<file path="src/rtl/pq_fifo_sieve_reader.sv">
// ---------------------------------------------------------------------------
// pq_fifo_sieve_reader
//
// Consumer side of the p/q candidate FIFO. Pops one odd candidate at a time,
// runs a bit-serial small-prime sieve (3, 5, 7) over it MSB first, rejects
// even / zero / small-factor / duplicate values, and pairs the survivors into
// (p, q) for the downstream RSA key-setup logic.
//
// Ports:
//   aclk, areset    clock, synchronous active-high reset
//   pq_fifo_rd_en   one-cycle read strobe to a standard (non-FWFT) FIFO
//   pq_fifo_dout    FIFO read data, valid the cycle after pq_fifo_rd_en
//   pq_fifo_empty   FIFO empty flag, only looked at in IDLE
//   p_out, q_out    accepted candidate pair
//   pq_valid        p_out/q_out hold a valid pair (held until pq_ready)
//   pq_ready        downstream accepts the pair
//   reject_cnt      saturating count of rejected candidates
//   o_busy          high in every state except IDLE
// ---------------------------------------------------------------------------
module pq_fifo_sieve_reader #(
    parameter int NUM_BITS = 128,
    parameter int CNT_BITS = 16
) (
    input  logic                aclk,
    input  logic                areset,
    output logic                pq_fifo_rd_en,
    input  logic [NUM_BITS-1:0] pq_fifo_dout,
    input  logic                pq_fifo_empty,
    output logic [NUM_BITS-1:0] p_out,
    output logic [NUM_BITS-1:0] q_out,
    output logic                pq_valid,
    input  logic                pq_ready,
    output logic [CNT_BITS-1:0] reject_cnt,
    output logic                o_busy
);

    localparam int IDX_W = (NUM_BITS > 1) ? $clog2(NUM_BITS) : 1;

    typedef enum logic [2:0] {
        S_IDLE    = 3'd0,
        S_READ    = 3'd1,
        S_CAPTURE = 3'd2,
        S_SIEVE   = 3'd3,
        S_CHECK   = 3'd4,
        S_OUTPUT  = 3'd5
    } state_t;

    state_t              r_state;
    state_t              w_next;

    logic [NUM_BITS-1:0] r_cand;
    logic [NUM_BITS-1:0] r_p;
    logic [NUM_BITS-1:0] r_q;
    logic                r_p_full;
    logic [CNT_BITS-1:0] r_cnt;
    logic [IDX_W-1:0]    r_idx;
    logic [2:0]          r_r3;
    logic [2:0]          r_r5;
    logic [2:0]          r_r7;

    logic                w_bit;
    logic                w_reject;

    // One step of (2*r + b) mod m. Since r < m, 2r+b <= 2m-1, so a single
    // conditional subtract is enough: no divider is inferred.
    function automatic logic [2:0] f_mod_step(input logic [2:0] r,
                                              input logic       b,
                                              input logic [3:0] m);
        logic [3:0] t;
        t = {r, b};
        if (t >= m)
            t = t - m;
        return t[2:0];
    endfunction

    assign w_bit = r_cand[r_idx];

    // A candidate that reaches zero remainder for 3, 5 or 7 has that factor.
    // The duplicate test only matters once p is already held.
    assign w_reject = !r_cand[0]
                   || (r_cand == '0)
                   || (r_r3 == 3'd0)
                   || (r_r5 == 3'd0)
                   || (r_r7 == 3'd0)
                   || (r_p_full && (r_cand == r_p));

    // ---------------- state register ----------------
    always_ff @(posedge aclk) begin
        if (areset)
            r_state <= S_IDLE;
        else
            r_state <= w_next;
    end

    // ---------------- next-state logic ----------------
    always_comb begin
        w_next = r_state;
        case (r_state)
            S_IDLE:    if (!pq_fifo_empty) w_next = S_READ;
            S_READ:    w_next = S_CAPTURE;
            S_CAPTURE: w_next = S_SIEVE;
            S_SIEVE:   if (r_idx == '0) w_next = S_CHECK;
            S_CHECK:   w_next = (!w_reject && r_p_full) ? S_OUTPUT : S_IDLE;
            S_OUTPUT:  if (pq_ready) w_next = S_IDLE;
            default:   w_next = S_IDLE;
        endcase
    end

    // ---------------- outputs ----------------
    always_comb begin
        pq_fifo_rd_en = 1'b0;
        pq_valid      = 1'b0;
        o_busy        = 1'b1;
        case (r_state)
            S_IDLE:   o_busy        = 1'b0;
            S_READ:   pq_fifo_rd_en = 1'b1;
            S_OUTPUT: pq_valid      = 1'b1;
            default:  ;
        endcase
    end

    assign p_out      = r_p;
    assign q_out      = r_q;
    assign reject_cnt = r_cnt;

    // ---------------- datapath ----------------
    always_ff @(posedge aclk) begin
        if (areset) begin
            r_cand   <= '0;
            r_p      <= '0;
            r_q      <= '0;
            r_p_full <= 1'b0;
            r_cnt    <= '0;
            r_idx    <= '0;
            r_r3     <= '0;
            r_r5     <= '0;
            r_r7     <= '0;
        end else begin
            case (r_state)
                S_CAPTURE: begin
                    r_cand <= pq_fifo_dout;
                    r_idx  <= IDX_W'(NUM_BITS - 1);
                    r_r3   <= '0;
                    r_r5   <= '0;
                    r_r7   <= '0;
                end
                S_SIEVE: begin
                    r_r3  <= f_mod_step(r_r3, w_bit, 4'd3);
                    r_r5  <= f_mod_step(r_r5, w_bit, 4'd5);
                    r_r7  <= f_mod_step(r_r7, w_bit, 4'd7);
                    r_idx <= r_idx - 1'b1;
                end
                S_CHECK: begin
                    if (w_reject) begin
                        if (r_cnt != '1)
                            r_cnt <= r_cnt + 1'b1;
                    end else if (!r_p_full) begin
                        r_p      <= r_cand;
                        r_p_full <= 1'b1;
                    end else begin
                        r_q <= r_cand;
                    end
                end
                S_OUTPUT: begin
                    if (pq_ready)
                        r_p_full <= 1'b0;
                end
                default: ;
            endcase
        end
    end

endmodule
</file>
<file path="config.mk">
export PLATFORM = asap7
export DESIGN_NAME = pq_fifo_sieve_reader
export DESIGN_NICKNAME = d
export VERILOG_FILES = /design/src/rtl/pq_fifo_sieve_reader.sv
export SDC_FILE = /design/constraint.sdc
export NUM_CORES = 1
export LEC_CHECK = 0
export BUFFER_PORTS_ARGS = -buffer_cell BUFx2_ASAP7_75t_R
export CORE_MARGIN = 0.75
export CORE_UTILIZATION = 35
export CORNER = TC
export CTS_CLUSTER_DIAMETER = 5
export DETAILED_ROUTE_END_ITERATION = 10
export SLEW_MARGIN = 0
export SYNTH_ARGS = -nofsm -noshare
export SYNTH_HDL_FRONTEND = slang
export SYNTH_SLANG_ARGS = --single-unit
</file>
<file path="constraint.sdc">
# times in ps, capacitances in fF
create_clock -name aclk -period 440 [get_ports aclk]
set_input_delay 44 -clock aclk [delete_from_list [all_inputs] [get_ports aclk]]
set_output_delay 44 -clock aclk [all_outputs]
set_load 5 [all_outputs]
</file>
== Word-level counts from Yosys, hierarchy flattened ==
Index checks and enable logic that the tools add are counted.
Storage, ports and cells
  input bits: 132
  output and inout bits: 275
  register bits after elaboration: 420
Operators by class
  order comparisons: 4
  bitwise gates (word level): 2
  $add $sub $neg: 5
  reduce and logical (&&, ||, !) cells: 22
  equality and inequality tests: 11
  mux-type cells: 20
Operators with widths (count)
  128-bit equality test: 1
  128-bit zero test: 1
  3-bit 2-to-1 mux: 7
  3-bit case mux with 2 select lines: 3
  3-bit case mux with 6 select lines: 1
  16-bit by 1-bit adder with 16-bit output (second input constant): 1
  16-bit != test (second input constant): 1
  3-bit AND reduction: 5
  7-bit case mux with 2 select lines: 1
  3-bit zero test: 4
  4-bit by 3-bit greater-or-equal comparator with 1-bit output (second input constant): 2
  7-bit by 8-bit less-than comparator with 1-bit output (second input constant): 1
  2-bit != test (second input constant): 4
  1-bit binary-select mux with 7-bit select: 1
  7-bit zero test: 1
  7-bit by 1-bit subtractor with 7-bit output (second input constant): 1
  3-bit by 2-bit equality test with 1-bit output (second input constant): 2
  3-bit equality test (second input constant): 2
  1-bit 2-to-1 mux: 6
  3-bit subtractor (second input constant): 2
  1-bit logical OR: 5
  4-bit by 2-bit greater-or-equal comparator with 1-bit output (second input constant): 1
  2-bit nonzero test: 2
  3-bit by 1-bit equality test with 1-bit output (second input constant): 1
  5 further kinds: 8

== Longest topological paths before layout ==
Gate-level depths: netlist of the first run.
  depth after elaboration: 10
  depth in mapped cells: 11

== Worst setup path before layout of the first run ==
No wires, ideal clock.
  path type: register -> register
  from: reg r_cand[18]
  to: reg r_q[104] (netlist: q_out[104])
  library setup time: 20.1 ps
  stages on the path, launching flop included: 12
  arrival time: 382.7 ps
  path buffers: 3
  slack: 37.2 ps
  clock period less this slack: 402.8 ps
  cell sequence: DFFHQNx1 > XOR2x2 > OR4x1 > OR5x1 > OR4x1 > NOR2x1 > AND4x2 > OR4x2 > BUFx12f > BUFx12f > BUFx6f > OA211x2
On the way
  cells in the longest elaborated chain, start to end: 8
  elaborated cells between the ends (all ways): 10
  those cells by class: eq/ne (1); bitwise (1); reduce/logical (8)
Ends and longest elaborated chain
  start, declared: RTL line 51  | logic [NUM_BITS-1:0] r_cand;
  start signal, assigned: RTL line 141  | r_cand <= pq_fifo_dout;
  128-bit zero test: RTL line 81  | || (r_cand == '0)
  1-bit logical OR: RTL line 81
  1-bit logical OR: RTL line 82  | || (r_r3 == 3'd0)
  1-bit logical OR: RTL line 83  | || (r_r5 == 3'd0)
  1-bit logical OR: RTL line 84  | || (r_r7 == 3'd0)
  1-bit logical OR *: RTL line 85  | || (r_p_full && (r_cand == r_p));
  1-bit NOT (no source line) *
  3-bit AND reduction (no source line) *
  end signal, assigned: RTL line 161  | r_q <= r_cand;
  end, declared: RTL line 53  | logic [NUM_BITS-1:0] r_q;
Mark *: on every way between the ends. The rest lies on a longest branch, timed or not.
A chain may end at the register's enable or synchronous reset.

== Worst setup path in the final report of the first run ==
  from: reg r_p[18] (netlist: p_out[18])
  to: reg r_q[97] (netlist: q_out[97])
On the way
  cells in the longest elaborated chain, start to end: 5
Ends and longest elaborated chain
  start, declared: RTL line 52  | logic [NUM_BITS-1:0] r_p;
  start signal, assigned: RTL line 158  | r_p <= r_cand;
  128-bit equality test: RTL line 85
  1-bit logical AND: RTL line 85
  1-bit logical OR: RTL line 85
  1-bit NOT (no source line)
  3-bit AND reduction (no source line)
No other way between the ends.

==> results.ini, run 1 <==
[clocking]
clockBufferDepth = 3
root_buffer = BUFx8
cts_buffers = 61
htreeDepth = 2
clkSlewWorstSetupHoldPaths_ps = 12
tritoncts = built
cts.sink_count = 420
insertion_delay_ps = 110

[timing]
hold_slack_ps = 3.59
rsz0062_at_grt = true
maxSlewViolCount = 0
finalHoldViolCount = 0
period_needed_ps = 447
max-slew-margin-rel_pct = 35.1
worst_slack_ps = -7.07
setup_viol = 60
worst-slew-pin-transition_ps = 208
max_freq_ghz = 2.24
finalClockSkew_ps = 17.5
timing.final.crit_share_pct = 102

[grt]
grt_pass1_vias = 22600
grt_max_degree = 131
grt_pass1_wl_um = 14000
grt_overflow = 0
grt_usage_pct = 12.4

[layout]
nFillCells = 4077
finalInstanceArea_um2 = 390
area_growth_pct = 32.6
register_area_um2 = 123
multi_input_area_um2 = 137
antennaDiodeCount = 0
drive_gt1_share_pct = 50.3
fin_util_pct = 46.6
layout.nets = 3200

[critical_path]
worst_path_max_delay_cell = DFFHQNx1
r2r_start = p_out[18]
cp.arrival_ps = 541
worst-endpoint-required_ps = 534
start_kind = flop
slowest_delay_ps = 55
end_kind = flop
r2r_end = q_out[97]
crit_chain = XOR2x2 > OR4x1 > OR5x1 > OR4x1 > NOR2x1 > AND4x2 > OR4x2 > BUFx6f > BUFx12f > NAND2x1 > OA211x2
path_max_fanout = 33
r2r_setup_slack_ps = -7
crit_path_frequent_cell = OR4x1
path_class = flop to flop
r2r_cells = 11

[synthesis]
syn_area_um2 = 294
synth_ff_type = DFFHQNx1
ys_warn_count = 1
syn_area_per_cell_um2 = 0.129
syn_nets = 2413
async_flop_share_pct = 0
synthCells = 2281
synth.distinct_cells = 38
synth_seq_cells = 420
ys_seq_area_share_pct = 41.7

[hold_path]
worstHoldPathType = primary input to flop
worstHoldStart = pq_fifo_dout[45]
holdPathEnd = r_cand[45]
whs_path_depth = 4

[run_status]
status = finished, violations left
violations = setup timing

[routing]
wl_m4_um = 1200
routed_wl_um = 10100
wl_m2_um = 3700
avgRoutedWirePerCell_um = 2.97
first_pass_iters = 5
antenna_left = 0
routed_via_density = 7.48
vias = 25400
m3_length_um = 4640
drt_iter0_drc = 744
drcViolationCount = 0

[die]
dieArea_um2 = 929
io_pins = 407
die_w_um = 30.5
rows = 107
core-area_um2 = 836
start_util_pct = 35.2
die_y_um = 30.5

[pwr]
ir_worst_vdd_uv = 5350
power_density_mw_per_mm2 = 10200
p_total_mw = 3.99
total_leakage_power_nw = 438

[placed_design]
gp_congestion = 0.648
port_buffers = 406
dpl.hpwl_um = 7490
dpl_cell_area_um2 = 330

[job]
cap_violations = 0

timing repair:
action                                 in CTS  in global routing
pin swaps                                  11                 11
gates resized for setup                    27                 41
endpoints found under the hold margin     137                  5
cloned                                      6                  8
hold buffers                              310                  5
setup buffers                               6                 11
setup endpoints to repair                 161                147
placed cells by master (no fill, tap or decap), types with 8 or more instances in the layout:
cell / instances
BUFx16f: 61
AND2x2: 19
BUFx24: 10
NOR2x1: 36
XOR2x2: 51
XNOR2x2: 25
OA211x2: 429
BUFx3: 101
INVx1: 423
AO21x1: 58
AND3x1: 22
BUFx10: 11
BUFx2: 727
AND4x1: 12
NAND2x1: 423
OR3x1: 18
OR4x1: 29
AOI21x1: 16
DFFHQNx1: 419
OA21x2: 21
BUFx6f: 23
NAND2x2: 8
BUFx12f: 22
AO22x1: 47
BUFx4f: 9
AO221x1: 22
registers in the layout, indices dropped and copies added (netlist names):
register,flops
p_out,128
q_out,128
r_r3,3
r_cand,128
r_idx,7
reject_cnt,16
r_r7,3
r_r5,3
r_state,3
r_p_full,1
kinds of logic after synthesis:
kind of cell | Yosys count | synth area share [%]
flip-flops | 420 | 41.7
AND/OR/NAND/NOR | 592 | 18.0
buffers and inverters | 583 | 11.9
AO/OA/AOI/OAI | 610 | 24.3
XOR/XNOR | 76 | 4.15
critical path, delay by kind of cell, from the launching register on:
family                 cells  cell delay (ps)
XOR/XNOR                   1               38
AND/OR/NAND/NOR            7              232
flip-flops                 1               55
AO/OA/AOI/OAI              1               35
buffers and inverters      2               61
cell usage after synthesis, types with 22 or more instances:
library cell	instances	area, um2
OA211x2	429	50.0
DFFHQNx1	420	122
BUFx2	103	7.51
AO21x1	58	5.07
XOR2x2	51	8.18
AO221x1	22	3.21
NOR2x1	36	3.15
XNOR2x2	25	4.01
INVx1	424	18.5
OR4x1	29	2.96
AO22x1	47	6.17
AND3x1	22	1.92
NAND2x1	431	37.7
cell type report:
| type | instances | area share [%] |
|---|---|---|
| Multi-Input combinational cell | 1279 | 35.2 |
| Tap cell | 268 | 2.00 |
| Inverter | 424 | 4.77 |
| Clock buffer | 88 | 6.43 |
| Sequential cell | 420 | 31.4 |
| Clock inverter | 27 | 1.14 |
| Timing Repair Buffer | 882 | 19.0 |
per-stage QoR:
stage	TNS (ps)	cells	setup slack (ps)
floorplan	0	2281	37.2
global placement	0	2928	2.19
detailed placement	0	2928	2.90
CTS	0	3365	0.0587
global route	-496	3388	-13.2
finish	-133	3388	-7.07
where the power goes:
group | switching (mW) | total [mW] | internal (mW)
Clock | 0.630 | 1.87 | 1.24
Combinational | 0.392 | 0.791 | 0.399
Sequential | 0.0741 | 1.33 | 1.25
Total | 1.10 | 3.99 | 2.89
metal layers:
layer,vias to the layer above,global-route usage (%),part of all wire [%]
M7,-,0,0.0099
M6,2,0,0
M5,4,4.13,5.2
M4,396,4.29,12
M3,1915,24.0,46
M2,13800,28.5,37
M1,9216,-,-
worst max-delay path by stage:
stage | start | end | slack (ps)
floorplan | r_cand[18] | q_out[104] | 37
global placement | p_out[18] | q_out[125] | 2
detailed placement | r_cand[18] | q_out[122] | 3
CTS | p_out[18] | q_out[125] | 0.06
global route | p_out[18] | q_out[95] | -13
finish | p_out[18] | q_out[97] | -7
Power figures use the tool's default switching activity.
==> run 2: changes to the inputs <==
--- a/config.mk
+++ b/config.mk
@@ -11,6 +11,7 @@
 export CORNER = TC
 export CTS_CLUSTER_DIAMETER = 5
 export DETAILED_ROUTE_END_ITERATION = 10
+export REMOVE_ABC_BUFFERS = 1
 export SLEW_MARGIN = 0
 export SYNTH_ARGS = -nofsm -noshare
 export SYNTH_HDL_FRONTEND = slang
==> results.ini, run 2 (synthesis results as in run 1) <==
[die]
die_y_um = 30.5  ; unchanged
rows = 107  ; unchanged
die_w_um = 30.5  ; unchanged
start_util_pct = 35.2  ; unchanged
dieArea_um2 = 929  ; unchanged
io_pins = 407  ; unchanged
core-area_um2 = 836  ; unchanged

[grt]
grt.m2_usage_pct = 26.4  ; -2.1 points
grt_use_m4_pct = 3.01  ; -1.3 points
top_usage_layer = M2
grt_max_degree = 91  ; -31%
grt_pass1_wl_um = 12900  ; -8.3%
grt_usage_pct = 11.2  ; -1.3 points
grt_overflow = 0  ; unchanged
grt_pass1_vias = 22200  ; -1.5%
m3_usage_pct = 22.5  ; -1.5 points

[critical_path]
end_kind = flop
worst_path_max_delay_cell = DFFHQNx1
path_class = flop to flop
crit_chain = XOR2x2 > OR4x1 > OR5x1 > OR4x1 > NOR2x1 > AND4x2 > OR4x2 > BUFx6f > BUFx12f > BUFx12f > NAND2x1 > OA211x2
cp_top_family = simple AND/OR/NAND/NOR gates
r2r_setup_slack_ps = -8  ; about the same
start_kind = flop
worst-endpoint-required_ps = 523  ; -11 ps
crit_buf_inv = 3  ; +1
cp.arrival_ps = 531  ; -10 ps
path_max_fanout = 5  ; -85%
slowest_delay_ps = 58  ; +3 ps

[routing]
wl_m2_um = 3600  ; -2.7%
drt_iter0_drc = 654  ; -12%
m3_length_um = 4390  ; -5.5%
antenna_left = 0  ; unchanged
routed_wl_um = 9180  ; -8.8%
first_pass_iters = 4  ; -1
drcViolationCount = 0  ; unchanged
vias = 24600  ; -2.9%
wl_m4_um = 907  ; -24%
avgRoutedWirePerCell_um = 2.75  ; -7.4%
routed_via_density = 7.38  ; -1.4%

[pwr]
seqPwrFrac_pct = 32.7  ; -0.5 points
clkPwrFrac_pct = 48.9  ; +2.0 points
internal-power_mw = 2.93  ; +1.3%
comb_power_share_pct = 18.4  ; -1.4 points
ir_worst_vdd_uv = 4570  ; -15%
total_leakage_power_nw = 433  ; -1.1%
swShare_pct = 27.4  ; -0.051 points
power_density_mw_per_mm2 = 10400  ; +1.8%
switchingPower_mw = 1.11  ; +1.0%

[timing]
finalHoldViolCount = 0  ; unchanged
max-slew-margin-rel_pct = 21.4  ; -14 points
worst_slack_ps = -8.11  ; -1.04 ps
maxSlewViolCount = 0  ; unchanged
setup_viol = 104  ; +73%
max_freq_ghz = 2.23  ; -0.23%
finalClockSkew_ps = 10.6  ; -6.88 ps
period_needed_ps = 448  ; +1.04 ps
worst-slew-pin-transition_ps = 252  ; +43.9 ps
timing.final.crit_share_pct = 102  ; +0.24 points
rsz0062_at_grt = true
hold_slack_ps = 5.22  ; +1.63 ps

[placed_design]
dpl.hpwl_um = 6680  ; -11%
gp_congestion = 0.599  ; -7.4%
port_buffers = 406  ; unchanged
dp.cells = 2924  ; -0.14%
dpl_cell_area_um2 = 329  ; -0.35%

[layout]
register_area_um2 = 123  ; about the same
antennaDiodeCount = 0  ; unchanged
area_growth_pct = 31.9
final_common_cell = BUFx2
final_cell_mix = BUFx2, OA211x2, INVx1, DFFHQNx1, NAND2x1
multi_input_area_um2 = 138  ; +0.52%
drive_gt1_share_pct = 50.0  ; -0.34 points
finalInstanceArea_um2 = 388  ; -0.56%
layout.nets = 3148  ; -1.6%
stdcell_count = 3337  ; -1.5%
nFillCells = 4041  ; -0.88%

[hold_path]
worstHoldPathType = primary input to flop

[job]
cap_violations = 0  ; unchanged

[clocking]
htreeDepth = 3  ; +1
cts.sink_count = 420  ; unchanged
root_buffer = BUFx8
clkSlewWorstSetupHoldPaths_ps = 11  ; about the same
tritoncts = built
clockBufferDepth = 3  ; unchanged
insertion_delay_ps = 97  ; -13 ps
cts_buffers = 69  ; +13%

[run_status]
status = finished, violations left
violations = setup timing

## run 2: cell types whose count changed in the layout (fill, tap and decap cells not counted), moves of 4 or more
cell     before  now
INVx5         6   11
INVx6         6    2
BUFx2       727  668
BUFx16f      61   65
INVx8         1    7
BUFx24       10    6
NAND2x1     423  410
NAND2x2       8   21
## run 2: worst reg2reg max path: cells and delay by family, from the launching register on
kind	cells	stage delay [ps]
AO/OA/AOI/OAI	1	36
buffers and inverters	3	72
XOR/XNOR	1	30
AND/OR/NAND/NOR	7	239
flip-flops	1	58
## run 2: power groups by stage
stage               combinational (mW)  sequential (mW)  clock (mW)
detailed placement               0.683             1.35           0
CTS                              0.726             1.32        1.98
finish                           0.742             1.32        1.98
global placement                 0.682             1.35           0
global route                     0.771             1.32        2.03
floorplan                        0.574             1.37           0
## run 2: through the flow
stage | utilization, % | setup slack [ps] | setup TNS, ps | total power [mW]
floorplan | - | -647 | -204044 | 1.94
global placement | 39.3 | 4.36 | 0 | 2.03
detailed placement | 39.3 | 2.00 | 0 | 2.03
CTS | 45.4 | 0.591 | 0 | 4.03
global route | 46.4 | -12.6 | -1044 | 4.13
finish | 46.4 | -8.11 | -398 | 4.04
## run 2: cell type report
cell class	instances	share of cell area, %
clock buffers	91	6.77
clock inverters	33	1.45
inverters	424	4.80
multi-input cells	1279	35.6
flip-flops and latches	420	31.6
well taps	268	2.02
repair buffers	822	17.8
## run 2: repair_timing
action,in CTS,in global routing
setup buffers,4,10
gates cloned,0,17
hold buffers,258,0
resized for setup,0,98
pin swaps,0,17
hold endpoints to repair,131,0
setup endpoints to repair,47,201
## run 2: worst paths after layout
check | from | end | cells past startpoint
min reg2reg | reject_cnt[7] | reject_cnt[7] | 1
min | pq_fifo_dout[63] | r_cand[63] | 3
max reg2reg | p_out[68] | q_out[40] | 12
max | p_out[68] | q_out[40] | 12
## run 2: per-layer routing
layer,up-vias,part of all wire [%]
M1,9113,-
M2,13500,39
M3,1716,48
M4,337,9.9
M5,0,3.1
M6,0,0
M7,-,0
